$ cat config.mk
export PLATFORM = asap7
export DESIGN_NAME = deflate_table_loader
export DESIGN_NICKNAME = d
export VERILOG_FILES = /design/src/rtl/deflate_table_loader.sv
export SDC_FILE = /design/constraint.sdc
export NUM_CORES = 1
export LEC_CHECK = 0
export BUFFER_PORTS_ARGS = -buffer_cell BUFx2_ASAP7_75t_R
export CORE_MARGIN = 2.5
export CORE_UTILIZATION = 45
export CORNER = BC
export CTS_BUF_LIST = BUFx16f_ASAP7_75t_R
export CTS_CLUSTER_DIAMETER = 15
export DETAILED_ROUTE_END_ITERATION = 16
export PLACE_DENSITY = 0.67
export SLEW_MARGIN = 20
export SYNTH_ARGS = -nofsm -noshare
export SYNTH_HDL_FRONTEND = slang
export SYNTH_SLANG_ARGS = --single-unit
export TNS_END_PERCENT = 1
$ cat constraint.sdc
# times in ps, capacitances in fF
create_clock -name clk -period 690 [get_ports clk]
set_input_delay 138 -clock clk [delete_from_list [all_inputs] [get_ports clk]]
set_output_delay 138 -clock clk [all_outputs]
set_load 2 [all_outputs]
$ cat src/rtl/deflate_table_loader.sv
// Expands a DEFLATE dynamic-block code-length symbol stream into per-index writes for the
// literal/length and distance table builders, zero-fills the unused tail, then runs both builders.
module deflate_table_loader #(
  parameter int unsigned LIT_CODES  = 288,
  parameter int unsigned DIST_CODES = 32
) (
  input  logic       clk,
  input  logic       rstn,
  input  logic       start,
  input  logic [4:0] hlit,
  input  logic [4:0] hdist,
  input  logic       sym_valid,
  output logic       sym_ready,
  input  logic [4:0] sym,
  input  logic [6:0] sym_extra,
  output logic       bld_istart,
  output logic       lit_wren,
  output logic       dist_wren,
  output logic [8:0] wraddr,
  output logic [4:0] wrdata,
  output logic       lit_run,
  output logic       dist_run,
  input  logic       lit_done,
  input  logic       dist_done,
  output logic       tables_ready,
  output logic       err
);

  typedef enum logic [2:0] {
    StIdle, StClear, StLoad, StRepeat, StFill, StBuild, StReady, StError
  } state_e;

  localparam logic [8:0] LitMax  = 9'(LIT_CODES);
  localparam logic [8:0] DistMax = 9'(DIST_CODES);

  state_e     state_q, state_d;
  logic [8:0] nl_q, nl_d, nd_q, nd_d, n_q, n_d, i_q, i_d, fill_q, fill_d;
  logic       fill_dist_q, fill_dist_d;
  logic [3:0] prev_q, prev_d, rep_val_q, rep_val_d;
  logic [7:0] rep_q, rep_d;
  logic       lit_done_q, lit_done_d, dist_done_q, dist_done_d;
  logic       lit_wren_d, dist_wren_d;
  logic [8:0] wraddr_d;
  logic [4:0] wrdata_d;

  logic       wr_en;
  logic [3:0] wr_val;
  logic [7:0] rep_len;
  logic [9:0] rep_end;
  logic [3:0] rep_sel;
  logic       in_lit;
  logic [8:0] idx_addr;

  always_comb begin
    case (sym)
      5'd16:   rep_len = 8'd3 + {6'd0, sym_extra[1:0]};
      5'd17:   rep_len = 8'd3 + {5'd0, sym_extra[2:0]};
      default: rep_len = 8'd11 + {1'b0, sym_extra};
    endcase
  end

  // 10-bit sum so a long run near the end of the stream cannot wrap past N.
  assign rep_end  = {1'b0, i_q} + {2'b00, rep_len};
  assign rep_sel  = (sym == 5'd16) ? prev_q : 4'd0;
  assign in_lit   = i_q < nl_q;
  assign idx_addr = in_lit ? i_q : i_q - nl_q;

  always_comb begin
    state_d     = state_q;
    nl_d        = nl_q;
    nd_d        = nd_q;
    n_d         = n_q;
    i_d         = i_q;
    prev_d      = prev_q;
    rep_d       = rep_q;
    rep_val_d   = rep_val_q;
    fill_d      = fill_q;
    fill_dist_d = fill_dist_q;
    lit_done_d  = lit_done_q;
    dist_done_d = dist_done_q;
    wr_en       = 1'b0;
    wr_val      = 4'd0;
    lit_wren_d  = 1'b0;
    dist_wren_d = 1'b0;
    wraddr_d    = 9'd0;
    wrdata_d    = 5'd0;

    if (start) begin
      nl_d        = 9'd257 + {4'd0, hlit};
      nd_d        = {4'd0, hdist} + 9'd1;
      n_d         = nl_d + nd_d;
      i_d         = 9'd0;
      prev_d      = 4'd0;
      rep_d       = 8'd0;
      lit_done_d  = 1'b0;
      dist_done_d = 1'b0;
      state_d     = StClear;
    end else begin
      case (state_q)
        StClear: state_d = StLoad;
        StLoad: begin
          if (sym_valid) begin
            if (sym > 5'd18 || (sym == 5'd16 && i_q == 9'd0) ||
                (sym >= 5'd16 && rep_end > {1'b0, n_q})) begin
              state_d = StError;
            end else if (sym < 5'd16) begin
              wr_en  = 1'b1;
              wr_val = sym[3:0];
              prev_d = sym[3:0];
              i_d    = i_q + 9'd1;
              if (i_q + 9'd1 == n_q) begin
                state_d     = StFill;
                fill_d      = nl_q;
                fill_dist_d = 1'b0;
              end
            end else begin
              wr_en     = 1'b1;
              wr_val    = rep_sel;
              prev_d    = rep_sel;
              rep_val_d = rep_sel;
              rep_d     = rep_len - 8'd1;
              i_d       = i_q + 9'd1;
              state_d   = StRepeat;
            end
          end
        end
        StRepeat: begin
          // One idle REPEAT cycle after the last write keeps sym_ready low until t+R+1.
          if (rep_q != 8'd0) begin
            wr_en  = 1'b1;
            wr_val = rep_val_q;
            i_d    = i_q + 9'd1;
            rep_d  = rep_q - 8'd1;
          end else if (i_q == n_q) begin
            state_d     = StFill;
            fill_d      = nl_q;
            fill_dist_d = 1'b0;
          end else begin
            state_d = StLoad;
          end
        end
        StFill: begin
          if (!fill_dist_q && fill_q < LitMax) begin
            lit_wren_d = 1'b1;
            wraddr_d   = fill_q;
            fill_d     = fill_q + 9'd1;
          end else if (!fill_dist_q && nd_q < DistMax) begin
            dist_wren_d = 1'b1;
            wraddr_d    = nd_q;
            fill_d      = nd_q + 9'd1;
            fill_dist_d = 1'b1;
          end else if (fill_dist_q && fill_q < DistMax) begin
            dist_wren_d = 1'b1;
            wraddr_d    = fill_q;
            fill_d      = fill_q + 9'd1;
          end else begin
            state_d = StBuild;
          end
        end
        StBuild: begin
          lit_done_d  = lit_done_q | lit_done;
          dist_done_d = dist_done_q | dist_done;
          if (lit_done_d && dist_done_d) state_d = StReady;
        end
        default: ;
      endcase

      if (wr_en) begin
        lit_wren_d  = in_lit;
        dist_wren_d = !in_lit;
        wraddr_d    = idx_addr;
        wrdata_d    = {1'b0, wr_val};
      end
    end
  end

  always_ff @(posedge clk or negedge rstn) begin
    if (!rstn) begin
      state_q      <= StIdle;
      nl_q         <= 9'd0;
      nd_q         <= 9'd0;
      n_q          <= 9'd0;
      i_q          <= 9'd0;
      prev_q       <= 4'd0;
      rep_q        <= 8'd0;
      rep_val_q    <= 4'd0;
      fill_q       <= 9'd0;
      fill_dist_q  <= 1'b0;
      lit_done_q   <= 1'b0;
      dist_done_q  <= 1'b0;
      sym_ready    <= 1'b0;
      bld_istart   <= 1'b0;
      lit_wren     <= 1'b0;
      dist_wren    <= 1'b0;
      wraddr       <= 9'd0;
      wrdata       <= 5'd0;
      lit_run      <= 1'b0;
      dist_run     <= 1'b0;
      tables_ready <= 1'b0;
      err          <= 1'b0;
    end else begin
      state_q      <= state_d;
      nl_q         <= nl_d;
      nd_q         <= nd_d;
      n_q          <= n_d;
      i_q          <= i_d;
      prev_q       <= prev_d;
      rep_q        <= rep_d;
      rep_val_q    <= rep_val_d;
      fill_q       <= fill_d;
      fill_dist_q  <= fill_dist_d;
      lit_done_q   <= lit_done_d;
      dist_done_q  <= dist_done_d;
      sym_ready    <= state_d == StLoad;
      bld_istart   <= state_d == StClear;
      lit_wren     <= lit_wren_d;
      dist_wren    <= dist_wren_d;
      wraddr       <= wraddr_d;
      wrdata       <= wrdata_d;
      lit_run      <= state_d == StBuild || state_d == StReady;
      dist_run     <= state_d == StBuild || state_d == StReady;
      tables_ready <= state_d == StReady;
      err          <= state_d == StError;
    end
  end

endmodule
# Word level (Yosys, flattened, before mapping)
# Index checks and enable logic that the tools add are counted.
dict set report totals {
  out_inout_bits 22
  register_bits 88
  wordCells 180
}
dict set report classes {
  eq_ne 28
  reduce_logical 24
  n_addsub 13
  n_mux 81
  bitwise_logic 5
  n_lt_le_gt_ge 8
}
# cell count
set ops {}
lappend ops {{9-bit two-way mux} 20}
lappend ops {{4-bit two-way mux} 11}
lappend ops {{8-bit two-way mux} 5}
lappend ops {{3-bit two-way mux} 11}
lappend ops {{8-bit one-hot mux with 2 select lines} 2}
lappend ops {{9-bit by 1-bit adder with 9-bit output (second input constant)} 3}
lappend ops {{9-bit one-hot mux with 3 select lines} 1}
lappend ops {{1-bit two-way mux} 26}
lappend ops {{9-bit equality test} 2}
lappend ops {{9-bit by 6-bit less-than comparator with 1-bit output (second input constant)} 2}
lappend ops {{2-bit inequality test (second input constant)} 9}
lappend ops {{9-bit one-hot mux with 2 select lines} 1}
lappend ops {{8-bit by 1-bit subtractor with 8-bit output (second input constant)} 2}
lappend ops {{3-bit equality test (second input constant)} 5}
lappend ops {{3-bit one-hot mux with 5 select lines} 1}
lappend ops {{3-bit inequality test (second input constant)} 4}
lappend ops {{9-bit by 8-bit adder with 10-bit output} 1}
lappend ops {{5-bit equality test (second input constant)} 2}
lappend ops {{10-bit by 9-bit > comparator with 1-bit output} 1}
lappend ops {{10-bit AND reduction} 1}
lappend ops {{5-bit AND reduction} 2}
lappend ops {{9-bit by 5-bit adder with 9-bit output (first input constant)} 1}
lappend ops {{9-bit by 6-bit adder with 9-bit output} 1}
lappend ops {{3-bit by 2-bit equality test with 1-bit output (second input constant)} 3}
lappend ops {{other kinds (27)} 42}

# Depth between registers and ports, before layout
# Gate-level depths: netlist of run 1.
dict set report logic_depth {
  ltp_word 12
  ltp_mapped 23
  ltp_nobuf 19
}

# Least setup slack after synthesis of run 1
# No wires, ideal clock.
dict set report synth_path {
  path_kind {input -> register}
  from {input sym[4]}
  to {register rep_q[4]}
  arrival_ps 554.4
  path_buffers 3
  path_slack_ps 120.9
  path_stages 22
  setup_ps 14.7
  cell_sequence {BUFx6f -> INVx5 -> OR5x1 -> AND3x1 -> OR2x2 -> FAx1 -> INVx1 -> MAJx2 -> MAJx2 -> INVx1 -> MAJx2 -> MAJx2 -> FAx1 -> MAJx2 -> OA211x2 -> BUFx2 -> OR2x2 -> AO21x1 -> AOI21x1 -> BUFx2 -> OA21x2 -> AO211x2}
}
dict set report synth_via {
  elab_chain_len 8
}
# item line_no
set synth_rtl {}
lappend synth_rtl {{start, declared} 14} ;# input logic [4:0] sym,
lappend synth_rtl {{5-bit equality test, on equally long branches} {55, 103}}
lappend synth_rtl {{8-bit one-hot mux with 2 select lines} 55} ;# case (sym)
lappend synth_rtl {{9-bit by 8-bit adder with 10-bit output or 8-bit by 1-bit subtractor with 8-bit output (tied branches)} {63, 121}}
lappend synth_rtl {{10-bit by 9-bit > comparator with 1-bit output or 8-bit two-way mux (tied branches)} {104, 106}}
lappend synth_rtl {{1-bit logical AND or 8-bit two-way mux (tied branches)} {104, 103}}
lappend synth_rtl {{1-bit logical OR or 8-bit two-way mux (tied branches)} {103, 102}}
lappend synth_rtl {{3-bit inequality test (no source line) or 8-bit one-hot mux with 2 select lines (tied branches)} --}
lappend synth_rtl {{5-bit AND reduction (no source line) or 8-bit two-way mux (tied branches)} --}
lappend synth_rtl {{end signal, assigned} 208} ;# rep_q <= rep_d;
lappend synth_rtl {{end, declared} 40} ;# logic [7:0] rep_q, rep_d;
# Several ways; a longest one is shown, not always the timed one. The select of a mux whose other input is x is not followed.
# A chain may end at the register's enable or synchronous reset.

# Worst setup path in the final report of run 1
dict set report layout_path {
  from {input sym[4]}
  to {register i_q[4]}
}
dict set report layout_via {
  elab_chain_len 8
}
# item line_no
set layout_rtl {}
lappend layout_rtl {{5-bit equality test, on equally long branches} {55, 103}}
lappend layout_rtl {{8-bit one-hot mux with 2 select lines} 55}
lappend layout_rtl {{9-bit by 8-bit adder with 10-bit output} 63} ;# assign rep_end = {1'b0, i_q} + {2'b00, rep_len};
lappend layout_rtl {{10-bit by 9-bit > comparator with 1-bit output} 104} ;# (sym >= 5'd16 && rep_end > {1'b0, n_q})) begin
lappend layout_rtl {{1-bit logical AND} 104}
lappend layout_rtl {{1-bit logical OR *} 103} ;# if (sym > 5'd18 || (sym == 5'd16 && i_q == 9'd0) ||
lappend layout_rtl {{3-bit inequality test (no source line) *} --}
lappend layout_rtl {{4-bit AND reduction (no source line) *} --}
lappend layout_rtl {{end signal, assigned} 206} ;# i_q <= i_d;
lappend layout_rtl {{end, declared} 37} ;# logic [8:0] nl_q, nl_d, nd_q, nd_d, n_q, n_d, i_q, i_d, fill_q, fill_d;
# Mark *: on every way between the ends. The rest lies on a longest branch, timed or not.

==> results.cfg, run 1 <==
[setup_path]
arrival_ps = 626
critPathMaxFanout = 19
endpoint_kind = flip-flop
crit_type = input pin to flip-flop
cp-start-kind = input pin
crit_required_ps = 711

[synth]
async_reset_ff_frac = 1.00
synth_common_cells = INVx1, DFFASRHQNx1, OA21x2
yosys-top-cells-area = DFFASRHQNx1, XNOR2x2, OA21x2
netlist_instances = 704
yosysMostFrequentCell = INVx1
synth-seq-area-share = 0.325
synth-seq-cells = 80
synthFlopType = DFFASRHQNx1
synth_warnings = 1
avgSynthCellArea_um2 = 0.133
yosys.cell_types.count = 51
yosys.area.top_type = DFFASRHQNx1
synth_area_um2 = 93.3
synthDominantCellAreaShare = 0.325

[cells_and_area]
syn_to_final_growth_pct = 10.4
final_nets = 839
drive_gt1_frac = 0.331
antennaDiodeCount = 0
final_core_util = 0.511
multi_input_area_um2 = 54.9
regArea_um2 = 30.3
fillers = 1016

[global_route]
grt_max_degree = 60
grt.overflow.total = 0
gr-usage-all-layers = 0.0625
first_global_vias = 5994
grt_pass1_wl_mm = 3.13

[pwr]
p_clk_frac = 0.297
cellPowerDensity_nw_per_um2 = 6550
power.total_uw = 675
switching_share = 0.380
p_int_uw = 419
power_leakage_nw = 58.6
switchingPower_uw = 257
ir_worst_vdd_uv = 2310
seq_power_share = 0.300
p_comb_frac = 0.403

[timing]
drv_slew = 0
finalCriticalPeriod_ps = 605
setup_ws_ps = 84.8
fmax_mhz = 1650
skew_ps = 4.66
setup_viol = 0
hold_ws_ps = 39.3
setup-tns-final_ps = 0
hold_viol_final = 0
fin_crit_sh = 0.877
relSlewSlack = 0.493
tightest_slew_ps = 162
rsz0062_at_grt = no

[drt]
routedWlPerCell_um = 2.20
dr_total_vias = 6771
wl_mm = 2.00
drtPass1Iterations = 4
first_iter_violations = 162
via_per_inst = 7.46
remaining_drc_errors = 0
antenna_left = 0

[outcome]
outcome = complete, no violations

[placement]
routabilityCongestion = 0.594
dp_slack_ps = 51.7
hpwlAfterDp_mm = 1.55
io_buffers = 48

[clock_tree]
numCtsBuffers = 9
clkSinkCount = 80
clock_latency_ps = 39
cts_setup_buffers = 0
clkSlewWorstSetupHoldPaths_ps = 10
ctsResizeCount = 0
ctsHoldBuffers = 0
clockBufferDepth = 2
ctsHtreeMaxLevel = 3
tritoncts = done
cts_root_buffer = BUFx16f

[worst_hold_path]
min_path_type = flip-flop to flip-flop

[die]
die_area_um2 = 376
core_um2 = 202
die_h_um = 19.4
initial_utilization = 0.463
io_pins = 50
num_rows = 52
die_w_um = 19.4

[job]
cap_violations = 0
## state kept, by name (all words and copies together) (netlist names)
register,count
i_q,9
tables_ready,1
sym_ready,1
nl_q,6
rep_q,8
n_q,8
state_q,3
nd_q,6
bld_istart,1
wrdata,4
fill_q,9
dist_run,1
fill_dist_q,1
wraddr,9
dist_done_q,1
rep_val_q,4
prev_q,4
err,1
dist_wren,1
lit_wren,1
lit_done_q,1
## final timing paths
kind                                        end  cells after the start                     start  slack (ps)
min in group asynchronous  bld_istart$_DFF_PN0_                      1                      rstn         108
min                         wrdata[2]$_DFF_PN0_                      1  rep_val_q[2]$_DFFE_PN0P_          39
max                          i_q[4]$_DFFE_PN0P_                     19                    sym[4]          85
max reg2reg                  i_q[4]$_DFFE_PN0P_                     16        i_q[1]$_DFFE_PN0P_         192
min reg2reg                 wrdata[2]$_DFF_PN0_                      1  rep_val_q[2]$_DFFE_PN0P_          39
max in group asynchronous   nl_q[5]$_DFFE_PN0P_                      2                      rstn         482
## routing by layer
layer | track usage | wire length [µm] | part of all wire
M7 | 0 | 0 | 0
M6 | 0 | 0 | 0
M5 | 0.0206 | 68 | 0.034
M4 | 0.0124 | 165 | 0.082
M3 | 0.120 | 955 | 0.48
M2 | 0.150 | 812 | 0.41
## power by group through the flow
stage	Clock (mW)	Sequential [mW]	Combinational [mW]
final	0.200	0.203	0.272
after detailed placement	0	0.204	0.271
after global routing	0.207	0.205	0.284
after floorplan	0	0.195	0.252
after CTS	0.202	0.203	0.272
after global placement	0	0.204	0.268
## placed cells by master (no fill, tap or decap), types with 3 or more instances in the layout
cell and count:
NOR2x1 27, AND5x1 5, AO31x2 6, INVx1 93, BUFx3 3, OR3x1 27, TIEHIx1 80, DFFASRHQNx1 80
BUFx16f 9, NAND2x1 43, MAJx2 12, OA21x2 45, AO32x1 19, OR5x1 3, AND4x1 9, AO221x1 5
FAx1 12, AOI21x1 23, AO211x2 4, OAI22x1 10, XOR2x2 16, AND3x1 33, AND2x4 3, AND2x2 37
OR4x1 8, INVx3 3, OAI21x1 15, OR2x2 12, INVx2 3, BUFx2 48, AO21x1 35, XNOR2x2 29
OA211x2 24
## kinds of logic (layout without fill, tap and decap cells)
logic type	count (synthesis)	after routing	share of synthesized area
simple gates	215	215	0.214
compound gates	195	195	0.248
buf+inv	140	161	0.0861
flops	80	80	0.325
xor+xnor	48	48	0.0829
fa+ha+maj	24	24	0.0431
other cells	2	81	0.000937
## per-stage QoR
step | instances | area, µm²
2_1_floorplan | 783 | 96.8
3_3_place_gp | 892 | 99.7
3_5_place_dp | 892 | 99.7
4_1_cts | 908 | 103
5_1_grt | 908 | 103
6_report | 908 | 103
## layout make-up
| class | count | area share |
|---|---|---|
| timing repair buffer | 51 | 0.0365 |
| inverter | 94 | 0.0406 |
| multi-input combinational | 482 | 0.532 |
| sequential | 80 | 0.294 |
| tap | 104 | 0.0294 |
| clock inverter | 7 | 0.00453 |
| clock buffer | 9 | 0.0280 |
| tie | 81 | 0.0344 |
## critical path: stages
cell	delay (ps)
BUFx2	24
INVx5	16
OR5x1	58
AND3x1	24
OR2x2	22
FAx1	30
INVx1	14
MAJx2	24
MAJx2	22
INVx1	8
MAJx2	18
MAJx2	19
FAx1	20
XOR2x2	33
INVx1	6
AO32x2	31
AO21x1	59
NAND2x2	29
OA211x2	24
Note: power is estimated with default switching activity, not from simulation.
==> run 2: changes to the inputs <==
--- a/config.mk
+++ b/config.mk
@@ -7,12 +7,13 @@
 export LEC_CHECK = 0
 export BUFFER_PORTS_ARGS = -buffer_cell BUFx2_ASAP7_75t_R
 export CORE_MARGIN = 2.5
-export CORE_UTILIZATION = 45
+export CORE_UTILIZATION = 61
 export CORNER = BC
 export CTS_BUF_LIST = BUFx16f_ASAP7_75t_R
 export CTS_CLUSTER_DIAMETER = 15
 export DETAILED_ROUTE_END_ITERATION = 16
-export PLACE_DENSITY = 0.67
+export GPL_TIMING_DRIVEN = 0
+export PLACE_DENSITY = 0.85
 export SLEW_MARGIN = 20
 export SYNTH_ARGS = -nofsm -noshare
 export SYNTH_HDL_FRONTEND = slang
==> run 2 against run 1 <==
Register-to-register slack got worse by 5 ps. Critical path type unchanged. Clock skew shrank 1.6 ps. Clock-buffer cell count did not move. First-iteration DRC count is 18% higher. Total power is 3.5% higher. Maximum frequency grew 7.2%.
==> results.cfg, run 2 (synthesis results as in run 1) <==
[timing]
hold_viol_final = 0
relSlewSlack = 0.702
skew_ps = 3.03
setup_viol = 0
fmax_mhz = 1770
rsz0062_at_grt = no
setup-tns-final_ps = 0
drv_slew = 0
hold_ws_ps = 38.6
finalCriticalPeriod_ps = 564
fin_crit_sh = 0.818
tightest_slew_ps = 95.3

[setup_path]
critPathMostFrequentCell = MAJx2
r2r_cells = 20
crit_type = input pin to flip-flop
critPathMaxFanout = 10
crit_family = adder cells
cpPeakStageDelay_ps = 31
crit_cells = 23
endpoint_kind = flip-flop
path_cells = BUFx6f > INVx5 > OR5x1 > BUFx3 > AOI21x1 > OR2x2 > FAx1 > INVx1 > MAJx2 > MAJx2 > INVx1 > MAJx2 > MAJx2 > FAx1 > MAJx2 > OA211x2 > BUFx2 > OR2x2 > AO21x1 > AOI21x1 > BUFx2 > OA21x2 > AO211x2
slowest_stage = FAx1
timing.rr.start = i_q[0]$_DFFE_PN0P_
path_buf_inv = 7
arrival_ps = 587
reg2reg_slack_ps = 187
r2r-end = rep_q[5]$_DFFE_PN0P_
cp-start-kind = input pin
crit_required_ps = 712

[cells_and_area]
final_cell_mix = INVx1, BUFx2, DFFASRHQNx1, TIEHIx1, OA21x2
antennaDiodeCount = 0
drive_gt1_frac = 0.364
final_common_cell = INVx1
fillers = 765
reg_top3 = fill_q: 9 flops, i_q: 9 flops, wraddr: 9 flops
multi_input_area_um2 = 54.9
syn_to_final_growth_pct = 14.7
regArea_um2 = 30.3
final_area_um2 = 107
final_nets = 880

[drt]
antenna_left = 0
drtPass1Iterations = 4
remaining_drc_errors = 0
wl_mm = 2.02
routedWlPerCell_um = 2.16
via_per_inst = 7.44
first_iter_violations = 191
dr_total_vias = 6960

[clock_tree]
ctsHtreeMaxLevel = 3
ctsResizeCount = 0
cts_root_buffer = BUFx16f
tritoncts = done
ctsHoldBuffers = 0
clkSlewWorstSetupHoldPaths_ps = 10
clkSinkCount = 80
clock_latency_ps = 39
numCtsBuffers = 9
clockBufferDepth = 2
cts_setup_buffers = 0

[pwr]
power_leakage_nw = 62.8
p_clk_frac = 0.299
ir_worst_vdd_uv = 1970
seq_power_share = 0.284
switchingPower_uw = 268
power.total_uw = 699
p_comb_frac = 0.417
switching_share = 0.383
p_int_uw = 431
cellPowerDensity_nw_per_um2 = 6530

[die]
core_um2 = 150
die_area_um2 = 302
io_pins = 50
die_w_um = 17.4
die_h_um = 17.4
num_rows = 45
initial_utilization = 0.624

[worst_hold_path]
min_path_cells = 1
min_to = wrdata[3]$_DFF_PN0_
hp-start = rep_val_q[3]$_DFFE_PN0P_
min_path_type = flip-flop to flip-flop

[placement]
hpwlAfterDp_mm = 1.59
routabilityCongestion = 0.609
io_buffers = 44
postPlaceCellArea_um2 = 103

[global_route]
grt_pass1_wl_mm = 3.21
grt_max_degree = 81
grt.overflow.total = 0
first_global_vias = 6444
gr-usage-all-layers = 0.0809

[job]
cap_violations = 0

[outcome]
outcome = complete, no violations
==> run 2: changes by cell type in the layout (fill, tap and decap cells not counted), moves of 2 or more <==
cell / before / now
BUFx2: 48 / 84
BUFx6f: 0 / 4
INVx5: 1 / 4
BUFx16f: 9 / 11
BUFx3: 3 / 1
INVx2: 3 / 1
==> run 2: through the flow <==
stage | utilization | instances | setup slack, ps
after floorplan | - | 783 | 121
after global placement | 0.686 | 917 | 99.1
after detailed placement | 0.686 | 917 | 93.7
after CTS | 0.711 | 933 | 132
after global routing | 0.715 | 935 | 117
final | 0.715 | 935 | 126
==> run 2: power by group through the flow <==
stage | Combinational [mW] | Clock [mW] | Sequential (mW)
CTS | 0.288 | 0.210 | 0.198
global placement | 0.282 | 0 | 0.199
detailed placement | 0.287 | 0 | 0.200
global route | 0.302 | 0.216 | 0.200
finish | 0.292 | 0.209 | 0.198
floorplan | 0.252 | 0 | 0.195
==> run 2: worst max-delay path by stage <==
stage          slack, ps                    to   start
2_1_floorplan        121  rep_q[4]$_DFFE_PN0P_  sym[4]
3_3_place_gp          99  rep_q[5]$_DFFE_PN0P_  sym[4]
3_5_place_dp          94  rep_q[5]$_DFFE_PN0P_  sym[4]
4_1_cts              132  rep_q[5]$_DFFE_PN0P_  sym[4]
5_1_grt              117  rep_q[5]$_DFFE_PN0P_  sym[4]
6_report             126  rep_q[5]$_DFFE_PN0P_  sym[4]
==> run 2: per-layer routing <==
layer / vias up / GRT usage / wire (µm)
M7: - / 0 / 0
M6: 0 / 0 / 2
M5: 2 / 0.0228 / 60
M4: 48 / 0.0229 / 247
M3: 521 / 0.165 / 1020
M2: 3814 / 0.181 / 684
M1: 2575 / - / -
==> run 2: cell type report <==
type	count	share of cell area
clock inverters	7	0.00804
multi-input cells	482	0.513
flip-flops and latches	80	0.283
well taps	90	0.0245
plain buffers	46	0.0360
repair buffers	46	0.0360
clock buffers	9	0.0270
tie cells	81	0.0331
inverters	94	0.0391
